$ cat src/rtl/alu_mdu_seq.sv
// Sequential RV32I/RV64I ALU with iterative M-extension multiply/divide.
// Single-cycle ALU ops; radix-2 shift-add multiply and restoring divide behind valid/ready.
module alu_mdu_seq #(
  parameter  int XLEN = 32,
  localparam int SHW  = $clog2(XLEN),
  localparam int CNTW = $clog2(XLEN) + 1
) (
  input  logic            clk,
  input  logic            rst_n,
  input  logic            kill,
  input  logic            in_valid,
  output logic            in_ready,
  input  logic [4:0]      in_op,
  input  logic [XLEN-1:0] in_a,
  input  logic [XLEN-1:0] in_b,
  output logic            out_valid,
  input  logic            out_ready,
  output logic [XLEN-1:0] out_result,
  output logic            out_illegal
);

  typedef enum logic [1:0] {S_IDLE, S_MUL, S_DIV, S_DONE} state_t;

  localparam logic [4:0] OP_ADD  = 5'd0,  OP_SUB    = 5'd1,  OP_AND   = 5'd2,  OP_OR    = 5'd3;
  localparam logic [4:0] OP_XOR  = 5'd4,  OP_SLL    = 5'd5,  OP_SLT   = 5'd6,  OP_SLTU  = 5'd7;
  localparam logic [4:0] OP_SRA  = 5'd8,  OP_SRL    = 5'd9,  OP_MUL   = 5'd10, OP_MULH  = 5'd11;
  localparam logic [4:0] OP_MULHSU = 5'd12, OP_MULHU = 5'd13, OP_DIV  = 5'd14, OP_DIVU  = 5'd15;
  localparam logic [4:0] OP_REM  = 5'd16, OP_REMU   = 5'd17;

  state_t            state;
  logic [2*XLEN-1:0] acc_q;     // product (MUL) or partial remainder in the low half (DIV)
  logic [2*XLEN-1:0] mcand_q;   // shifted multiplicand (MUL) or divisor magnitude (DIV)
  logic [XLEN-1:0]   mplier_q;  // multiplier (MUL) or dividend shifting into quotient (DIV)
  logic [CNTW-1:0]   cnt_q;
  logic [XLEN-1:0]   res_q;
  logic              ill_q;
  logic              mul_lo_q, b_signed_q, rem_sel_q, neg_quo_q, neg_rem_q;

  // Accept-time decode and single-cycle ALU
  logic [SHW-1:0]  shamt;
  logic [XLEN-1:0] alu_res, a_mag, b_mag, special_res;
  logic            alu_ill, is_mul, is_div, div_signed, rem_op, a_signed, b_signed;
  logic            a_neg, b_neg, div_by_zero, div_ovf;

  assign shamt = in_b[SHW-1:0];

  always_comb begin
    // NOTE: every output of a combinational block gets a default first, so no path leaves a latch.
    alu_res = '0;
    alu_ill = 1'b0;
    case (in_op)
      OP_ADD:  alu_res = in_a + in_b;
      OP_SUB:  alu_res = in_a - in_b;
      OP_AND:  alu_res = in_a & in_b;
      OP_OR:   alu_res = in_a | in_b;
      OP_XOR:  alu_res = in_a ^ in_b;
      OP_SLL:  alu_res = in_a << shamt;
      OP_SLT:  alu_res = XLEN'($signed(in_a) < $signed(in_b));
      OP_SLTU: alu_res = XLEN'(in_a < in_b);
      OP_SRA:  alu_res = $unsigned($signed(in_a) >>> shamt);
      OP_SRL:  alu_res = in_a >> shamt;
      default: alu_ill = (in_op > OP_REMU);
    endcase
  end

  assign is_mul      = (in_op >= OP_MUL) && (in_op <= OP_MULHU);
  assign is_div      = (in_op >= OP_DIV) && (in_op <= OP_REMU);
  assign div_signed  = (in_op == OP_DIV) || (in_op == OP_REM);
  assign rem_op      = (in_op == OP_REM) || (in_op == OP_REMU);
  assign a_signed    = (in_op == OP_MULH) || (in_op == OP_MULHSU);
  assign b_signed    = (in_op == OP_MULH);
  assign a_neg       = div_signed & in_a[XLEN-1];
  assign b_neg       = div_signed & in_b[XLEN-1];
  assign a_mag       = a_neg ? -in_a : in_a;
  assign b_mag       = b_neg ? -in_b : in_b;
  assign div_by_zero = (in_b == '0);
  assign div_ovf     = div_signed && (in_a == {1'b1, {(XLEN-1){1'b0}}}) && (in_b == '1);
  assign special_res = div_by_zero ? (rem_op ? in_a : '1) : (rem_op ? '0 : in_a);

  // One iteration step of multiply and divide
  logic [2*XLEN-1:0] pp, prod_nx;
  logic [XLEN:0]     rem_sh, diff;
  logic [XLEN-1:0]   rem_nx, quo_nx, mul_res, div_res;
  logic              last;

  assign last    = (cnt_q == CNTW'(XLEN - 1));
  assign pp      = mplier_q[0] ? mcand_q : '0;
  // A signed multiplier's top bit weighs -2^(XLEN-1), so the final partial product is subtracted.
  assign prod_nx = (last && b_signed_q) ? acc_q - pp : acc_q + pp;
  assign mul_res = mul_lo_q ? prod_nx[XLEN-1:0] : prod_nx[2*XLEN-1:XLEN];

  assign rem_sh  = {acc_q[XLEN-1:0], mplier_q[XLEN-1]};
  assign diff    = rem_sh - {1'b0, mcand_q[XLEN-1:0]};
  assign rem_nx  = diff[XLEN] ? rem_sh[XLEN-1:0] : diff[XLEN-1:0];
  assign quo_nx  = {mplier_q[XLEN-2:0], ~diff[XLEN]};
  assign div_res = rem_sel_q ? (neg_rem_q ? -rem_nx : rem_nx) : (neg_quo_q ? -quo_nx : quo_nx);

  // NOTE: sequential state uses non-blocking assignments so every register samples pre-edge values.
  always_ff @(posedge clk or negedge rst_n) begin
    if (!rst_n) begin
      // NOTE: datapath registers are reset too, so an aborted op leaves nothing visible behind.
      state      <= S_IDLE;
      acc_q      <= '0;
      mcand_q    <= '0;
      mplier_q   <= '0;
      cnt_q      <= '0;
      res_q      <= '0;
      ill_q      <= 1'b0;
      mul_lo_q   <= 1'b0;
      b_signed_q <= 1'b0;
      rem_sel_q  <= 1'b0;
      neg_quo_q  <= 1'b0;
      neg_rem_q  <= 1'b0;
    end else if (kill) begin
      state <= S_IDLE;
    end else begin
      case (state)
        S_IDLE: if (in_valid) begin
          cnt_q      <= '0;
          acc_q      <= '0;
          ill_q      <= alu_ill;
          mul_lo_q   <= (in_op == OP_MUL);
          b_signed_q <= b_signed;
          rem_sel_q  <= rem_op;
          neg_quo_q  <= a_neg ^ b_neg;
          neg_rem_q  <= a_neg;
          if (is_mul) begin
            mcand_q  <= a_signed ? {{XLEN{in_a[XLEN-1]}}, in_a} : {{XLEN{1'b0}}, in_a};
            mplier_q <= in_b;
            state    <= S_MUL;
          end else if (is_div && (div_by_zero || div_ovf)) begin
            res_q <= special_res;
            state <= S_DONE;
          end else if (is_div) begin
            mcand_q  <= {{XLEN{1'b0}}, b_mag};
            mplier_q <= a_mag;
            state    <= S_DIV;
          end else begin
            res_q <= alu_res;
            state <= S_DONE;
          end
        end
        S_MUL: begin
          acc_q    <= prod_nx;
          mcand_q  <= mcand_q << 1;
          mplier_q <= mplier_q >> 1;
          cnt_q    <= cnt_q + 1'b1;
          if (last) begin
            res_q <= mul_res;
            state <= S_DONE;
          end
        end
        S_DIV: begin
          acc_q    <= {{XLEN{1'b0}}, rem_nx};
          mplier_q <= quo_nx;
          cnt_q    <= cnt_q + 1'b1;
          if (last) begin
            res_q <= div_res;
            state <= S_DONE;
          end
        end
        S_DONE:  if (out_ready) state <= S_IDLE;
        default: state <= S_IDLE;
      endcase
    end
  end

  assign in_ready    = (state == S_IDLE);
  assign out_valid   = (state == S_DONE);
  assign out_result  = res_q;
  assign out_illegal = ill_q;

endmodule

$ cat config.mk
export PLATFORM = asap7
export DESIGN_NAME = alu_mdu_seq
export DESIGN_NICKNAME = d
export VERILOG_FILES = /design/src/rtl/alu_mdu_seq.sv
export SDC_FILE = /design/constraint.sdc
export NUM_CORES = 2
export LEC_CHECK = 0
export CAP_MARGIN = 20
export CELL_PAD_IN_SITES_DETAIL_PLACEMENT = 2
export CELL_PAD_IN_SITES_GLOBAL_PLACEMENT = 2
export CORE_MARGIN = 1
export CORE_UTILIZATION = 30
export CORNER = BC
export CTS_CLUSTER_DIAMETER = 25
export DETAILED_ROUTE_END_ITERATION = 6
export DONT_BUFFER_PORTS = 1
export GPL_TIMING_DRIVEN = 0
export PLACE_DENSITY_LB_ADDON = 0.25
export SYNTH_ARGS = -nofsm -noshare
export SYNTH_HDL_FRONTEND = slang
export SYNTH_SLANG_ARGS = --single-unit
$ cat constraint.sdc
# times in ps, capacitances in fF
create_clock -name clk -period 781 [get_ports clk]
set_clock_uncertainty 15 [all_clocks]
set_input_delay 78.1 -clock clk [delete_from_list [all_inputs] [get_ports clk]]
set_output_delay 78.1 -clock clk [all_outputs]
set_load 1 [all_outputs]
# --- Word level (Yosys, flattened, before mapping) ---
# Index checks and enable logic that the tools add are counted.
op_classes:
  eq_ne: 31
  n_shift: 3
  muxes: 44
  addsub: 10
  n_bitwise: 8
  n_reduce_logical: 25
  n_lt_le_gt_ge: 7
ops:
  columns: ["op", "count"]
  rows:
  - ["$mux W32", 20]
  - ["$mux W64", 8]
  - ["$pmux W32 S10", 1]
  - ["$pmux W32 S3", 2]
  - ["$pmux W64 S3", 1]
  - ["$neg A32 Y32", 4]
  - ["$pmux W64 S2", 1]
  - ["$add A64 B64 Y64", 1]
  - ["$eq A32 B32 Y1 const B", 2]
  - ["$lt A32 B32 Y1", 2]
  - ["$sub A64 B64 Y64", 1]
  - ["$sub A33 B32 Y33", 1]
  - ["$add A32 B32 Y32", 1]
  - ["$and A32 B32 Y32", 1]
  - ["$logic_not A32 Y1", 1]
  - ["$or A32 B32 Y32", 1]
  - ["$shl A32 B5 Y32", 1]
  - ["$shr A32 B5 Y32", 1]
  - ["$sshr A32 B5 Y32", 1]
  - ["$sub A32 B32 Y32", 1]
  - ["$xor A32 B32 Y32", 1]
  - ["$eq A5 B4 Y1 const B", 6]
  - ["$eq A5 B3 Y1 const B", 4]
  - ["$pmux W6 S2", 1]
  - ["other kinds (33)", 64]
totals:
  wordCells: 140
  out_inout_bits: 35
  regBits: 206
  in_bits: 74

# --- Longest topological paths before layout ---
logic_depth:
  ltp_word: 11
  depth_mapped: 25
  mapped_depth_nobuf: 20

# --- Worst setup path after synthesis ---
# OpenSTA, ideal clock, no wires.
synth_timing:
  path_type: "reg2reg"
  startpoint: "register cnt_q[1]"
  endpoint: "register res_q[26], in the netlist out_result[26]"
  slack_ps: 194.4
  setup_ps: 14.7
  stages_incl_launch_ff: 26
  synth_period_minus_slack_ps: 586.6
  arrival_time_ps: 556.9
  path_cell_list: "DFFASRHQNx1 > BUFx4f > OR5x1 > BUFx3 > NOR3x1 > BUFx3 > BUFx2 > BUFx2 > BUFx2 > OR3x1 > AO21x1 > FAx1 > AND2x2 > AO21x1 > AO21x1 > AO21x1 > AO21x1 > AND3x1 > OA211x2 > OA21x2 > OA211x2 > OA211x2 > XOR2x2 > OA211x2 > AO32x1 > INVx1"
synth_between:
  elab_chain_cells: 6
  word_cells_on_any_way: 9
  classes_between: "eq/ne: 3; mux: 4; reduce/logical: 2"
synth_lines:
  columns: ["element", "line", "source"]
  rows:
  - ["start, declared", "34", "logic [CNTW-1:0] cnt_q;"]
  - ["start signal, assigned", "147", "cnt_q <= cnt_q + 1'b1;"]
  - ["start signal, assigned", "156", "cnt_q <= cnt_q + 1'b1;"]
  - ["$eq A6 B5 Y1 (*)", "86", "assign last = (cnt_q == CNTW'(XLEN - 1));"]
  - ["$logic_and A1 B1 Y1", "89", "assign prod_nx = (last && b_signed_q) ? acc_q - pp : acc_q + pp;"]
  - ["$mux W64", "89", null]
  - ["$mux W32", "90", "assign mul_res = mul_lo_q ? prod_nx[XLEN-1:0] : prod_nx[2*XLEN-1:XLEN];"]
  - ["$mux W32", "148", "if (last) begin"]
  - ["$pmux W32 S3", "117", "case (state)"]
  - ["end signal, assigned", "132", "res_q <= special_res;"]
  - ["end signal, assigned", "149", "res_q <= mul_res;"]
  - ["end signal, assigned", "158", "res_q <= div_res;"]
  - ["end, declared", "35", "logic [XLEN-1:0] res_q;"]
# Every way passes the cells marked *; elsewhere a longest branch is shown, timed or not. The select of a mux whose other input is x is not followed.
# A chain may end at the register's enable or synchronous reset.

# --- Final worst setup path ---
layout_timing:
  startpoint: "register cnt_q[1]"
  endpoint: "register res_q[24], in the netlist out_result[24]"
# Same word-level chain as after synthesis.

==> out/summary.txt <==
sw frac = 51.1%
area delta synth->final = 5.13%
Power Internal = 3.85 mW
Reg2Reg Depth = 25
Final Setup Violations = 0
detailed placement HPWL = 21500 um
Compound-Gate Fraction of Synth Area = 36.3%
hold path startpoint = in_op[3]
Port Buffers = 0
main combinational cell family by area after synthesis = compound AO/OA/AOI/OAI gates
Remaining Overflow, GRT = 0
CTS tree = built
Post-Route WL = 26000 um
sequential power share = 11.5%
Sink Count = 206
layout cell share with drive strength beyond 1 = 40.7%
DR vias/cell = 9.56
setup repair after global routing missed its margin = no
Comb power frac = 83.7%
Worst-Skew Late Latency = 73 ps
M3 Wirelength = 13500 um
crit-path max FO = 10
Yosys warnings = 1
I/O pin count = 109
CP arrival = 786 ps
Hold Crit Class = in2reg
maximum VDD drop = 0.00489 V
H-Tree Depth = 1
number of global-route vias before repair = 44.3k
Die Wd = 44.5 um
P_leak = 370 nW
total CTS buffers = 16
WHS Endpoint = b_signed_q$_DFFE_PN0P_
Mean Syn Cell Area = 0.114 sq um
fin area = 571 sq um
top-count cell post-synth = AO21x1
Unique masters post-synth = 47
Final ANT Viol Nets = 0
Core Area = 1800 sq um
time the worst path needs with I/O delays and setup = 746 ps
post-synth top area cell = DFFASRHQNx1
postcts setup bufs = 0
RR Endpoint = out_result[24]$_DFFE_PN0P_
flops & latches, synth = 206
pwr dens = 13800 nW/um^2
GPL Wtd Cong = 0.655
Post-Synthesis Cells = 4767
die area = 1980 sq um
multi-input logic area = 421 sq um
CTS Buffer Depth = 3
overall power = 7.88 mW
M4 WL post-DR = 2200 um
MaxCap Viol Count = 0
Slew headroom = 7.10%
register area = 78.1 sq um
xor and xnor area share after synthesis = 11.6%
Vias = 51.6k
fmax = 1.34 GHz
DRT iter0 DRCs = 1199
DP Area = 564 sq um
Final period util = 95.5%
Global Route Usage Sum = 14.9%
first-pass GRT wire length = 34400 um
ys async rst share = 100%
post-synthesis adder-cell area fraction = 2.63%
synth cell count leaders = AO21x1 (599), BUFx2 (387), AND2x2 (335)
first drt pass iteration count = 5
largest net degree at the start of global routing = 135
status = finished clean
Hold Crit Depth = 2
residual DRC count = 0
reg2reg setup slack = 35 ps
largest cells by area after synthesis = DFFASRHQNx1 (14%), XNOR2x2 (9.8%), AO21x1 (9.7%)
Place WS = 55.2 ps
Final Slew Violations = 0
Starting Density = 30.1%
Mapped Area = 543 sq um
number of fill cells = 10.7k
Chip Height = 44.5 um
switching power = 4.03 mW
critical path endpoint category = register
Clock power frac = 4.8%
critical path class = reg2reg
Hold Vio Cnt, Final = 0
Simple-Gate Fraction of Synth Area = 27.0%
worst-margin pin slew = 297 ps
share of the synthesized area in the top cell type = 14.4%
ys flop type = DFFASRHQNx1
Root Driver = BUFx8
Sum Neg Setup Slack = 0 ps
fin nets = 5074
critical path data required time = 822 ps
reg-to-reg startpoint = cnt_q[1]$_DFFE_PN0P_
diodes inserted = 0
sequential element share of the synthesized area = 14.4%
drt wl/cell = 4.81 um
Setup crit start kind = register
Final WS setup = 35.3 ps
CTS clk-pin slew, worst paths = 15 ps
row cnt = 157
post-route M2 wirelength = 9200 um
# hold bufs at CTS = 3
cell families after synthesis:
logic type               count (synthesis)
flip-flops                             206
AO/OA/AOI/OAI                         1752
XOR/XNOR                               394
buffers and inverters                  706
adder cells (fa/ha/maj)                106
other                                    1
AND/OR/NAND/NOR                       1602
critical path: stages (launching register included):
cell and delay (ps):
DFFASRHQNx1 41, BUFx4f 19, OR5x1 30, BUFx3 19, NOR3x1 41, BUFx3 33
BUFx2 35, BUFx2 39, BUFx2 39, OR3x1 19, AO21x1 18, FAx1 25
AND2x2 23, AO21x1 15, AO21x1 19, AO21x1 23, AO21x1 20, AO21x1 20
NAND2x1 19, AO211x2 32, AOI21x1 19, OA211x2 29, XNOR2x2 27, AO21x1 17
AO221x1 26, OA21x2 19
per-layer routing:
metal	up-vias	share of wire, %	track usage [%]
M7	-	0.012	0
M6	2	0	0
M5	2	4.0	3.82
M4	418	8.5	3.20
M3	3171	52	33.3
M2	30700	35	31.6
M1	17300	-	-
flip-flops by register name (all words and copies together), names as in the netlist:
name / cells
out_result: 32
state: 2
rem_sel_q: 1
b_signed_q: 1
mplier_q: 32
neg_quo_q: 1
out_illegal: 1
neg_rem_q: 1
acc_q: 64
mcand_q: 64
cnt_q: 6
mul_lo_q: 1
cells in the final DEF, fill, tap and decap left out, types with 22 or more instances in the layout:
| cell | n |
|---|---|
| AO21x1 | 599 |
| XOR2x2 | 63 |
| DFFASRHQNx1 | 206 |
| AOI21x1 | 183 |
| OR2x2 | 138 |
| AOI211x1 | 35 |
| AND2x2 | 335 |
| AND3x1 | 179 |
| BUFx3 | 31 |
| NOR2x1 | 275 |
| OR4x1 | 58 |
| OAI22x1 | 33 |
| INVx1 | 283 |
| XNOR2x2 | 331 |
| AO22x1 | 22 |
| OR3x1 | 175 |
| NAND2x1 | 261 |
| OA22x2 | 46 |
| AND4x1 | 91 |
| MAJx2 | 101 |
| AO32x1 | 41 |
| BUFx2 | 390 |
| OR5x1 | 25 |
| OA211x2 | 251 |
| TIEHIx1 | 206 |
| AND5x1 | 32 |
| OAI21x1 | 99 |
| AO221x1 | 114 |
| OA21x2 | 264 |
final cells by class:
cell class | instances | area share (%)
multi-input combinational | 3854 | 73.7
sequential | 206 | 13.7
tie | 206 | 1.58
timing repair buffer | 5 | 0.189
clock inverter | 8 | 0.176
tap | 393 | 2.01
inverter | 283 | 2.17
clock buffer | 20 | 0.937
buffer | 423 | 5.53
worst max-delay path by stage:
stage / start / end / depth (start not counted)
global placement: mplier_q[0]$_DFFE_PN0P_ / out_result[24]$_DFFE_PN0P_ / 24
CTS: mplier_q[0]$_DFFE_PN0P_ / out_result[24]$_DFFE_PN0P_ / 24
finish: cnt_q[1]$_DFFE_PN0P_ / out_result[24]$_DFFE_PN0P_ / 25
global route: mplier_q[0]$_DFFE_PN0P_ / out_result[24]$_DFFE_PN0P_ / 24
detailed placement: mplier_q[0]$_DFFE_PN0P_ / out_result[24]$_DFFE_PN0P_ / 24
floorplan: cnt_q[1]$_DFFE_PN0P_ / out_result[26]$_DFFE_PN0P_ / 25
power by group through the flow:
stage               registers [mW]  clock network, mW  logic (mW)
floorplan                    0.863                  0        5.30
global placement             0.914                  0        6.49
detailed placement           0.914                  0        6.51
CTS                          0.905              0.387        6.54
global route                 0.918              0.396        6.74
finish                       0.907              0.382        6.59
metrics by stage:
stage                     utilization (%)  instances  hold slack (ps)
after floorplan                         -       4972             22.2
after global placement               31.3       5365             25.0
after detailed placement             31.3       5366             25.4
after global routing                 31.7       5398             4.46
after CTS                            31.7       5397           0.0159
final                                31.7       5398             9.49
Note: power is estimated with default switching activity, not from simulation.
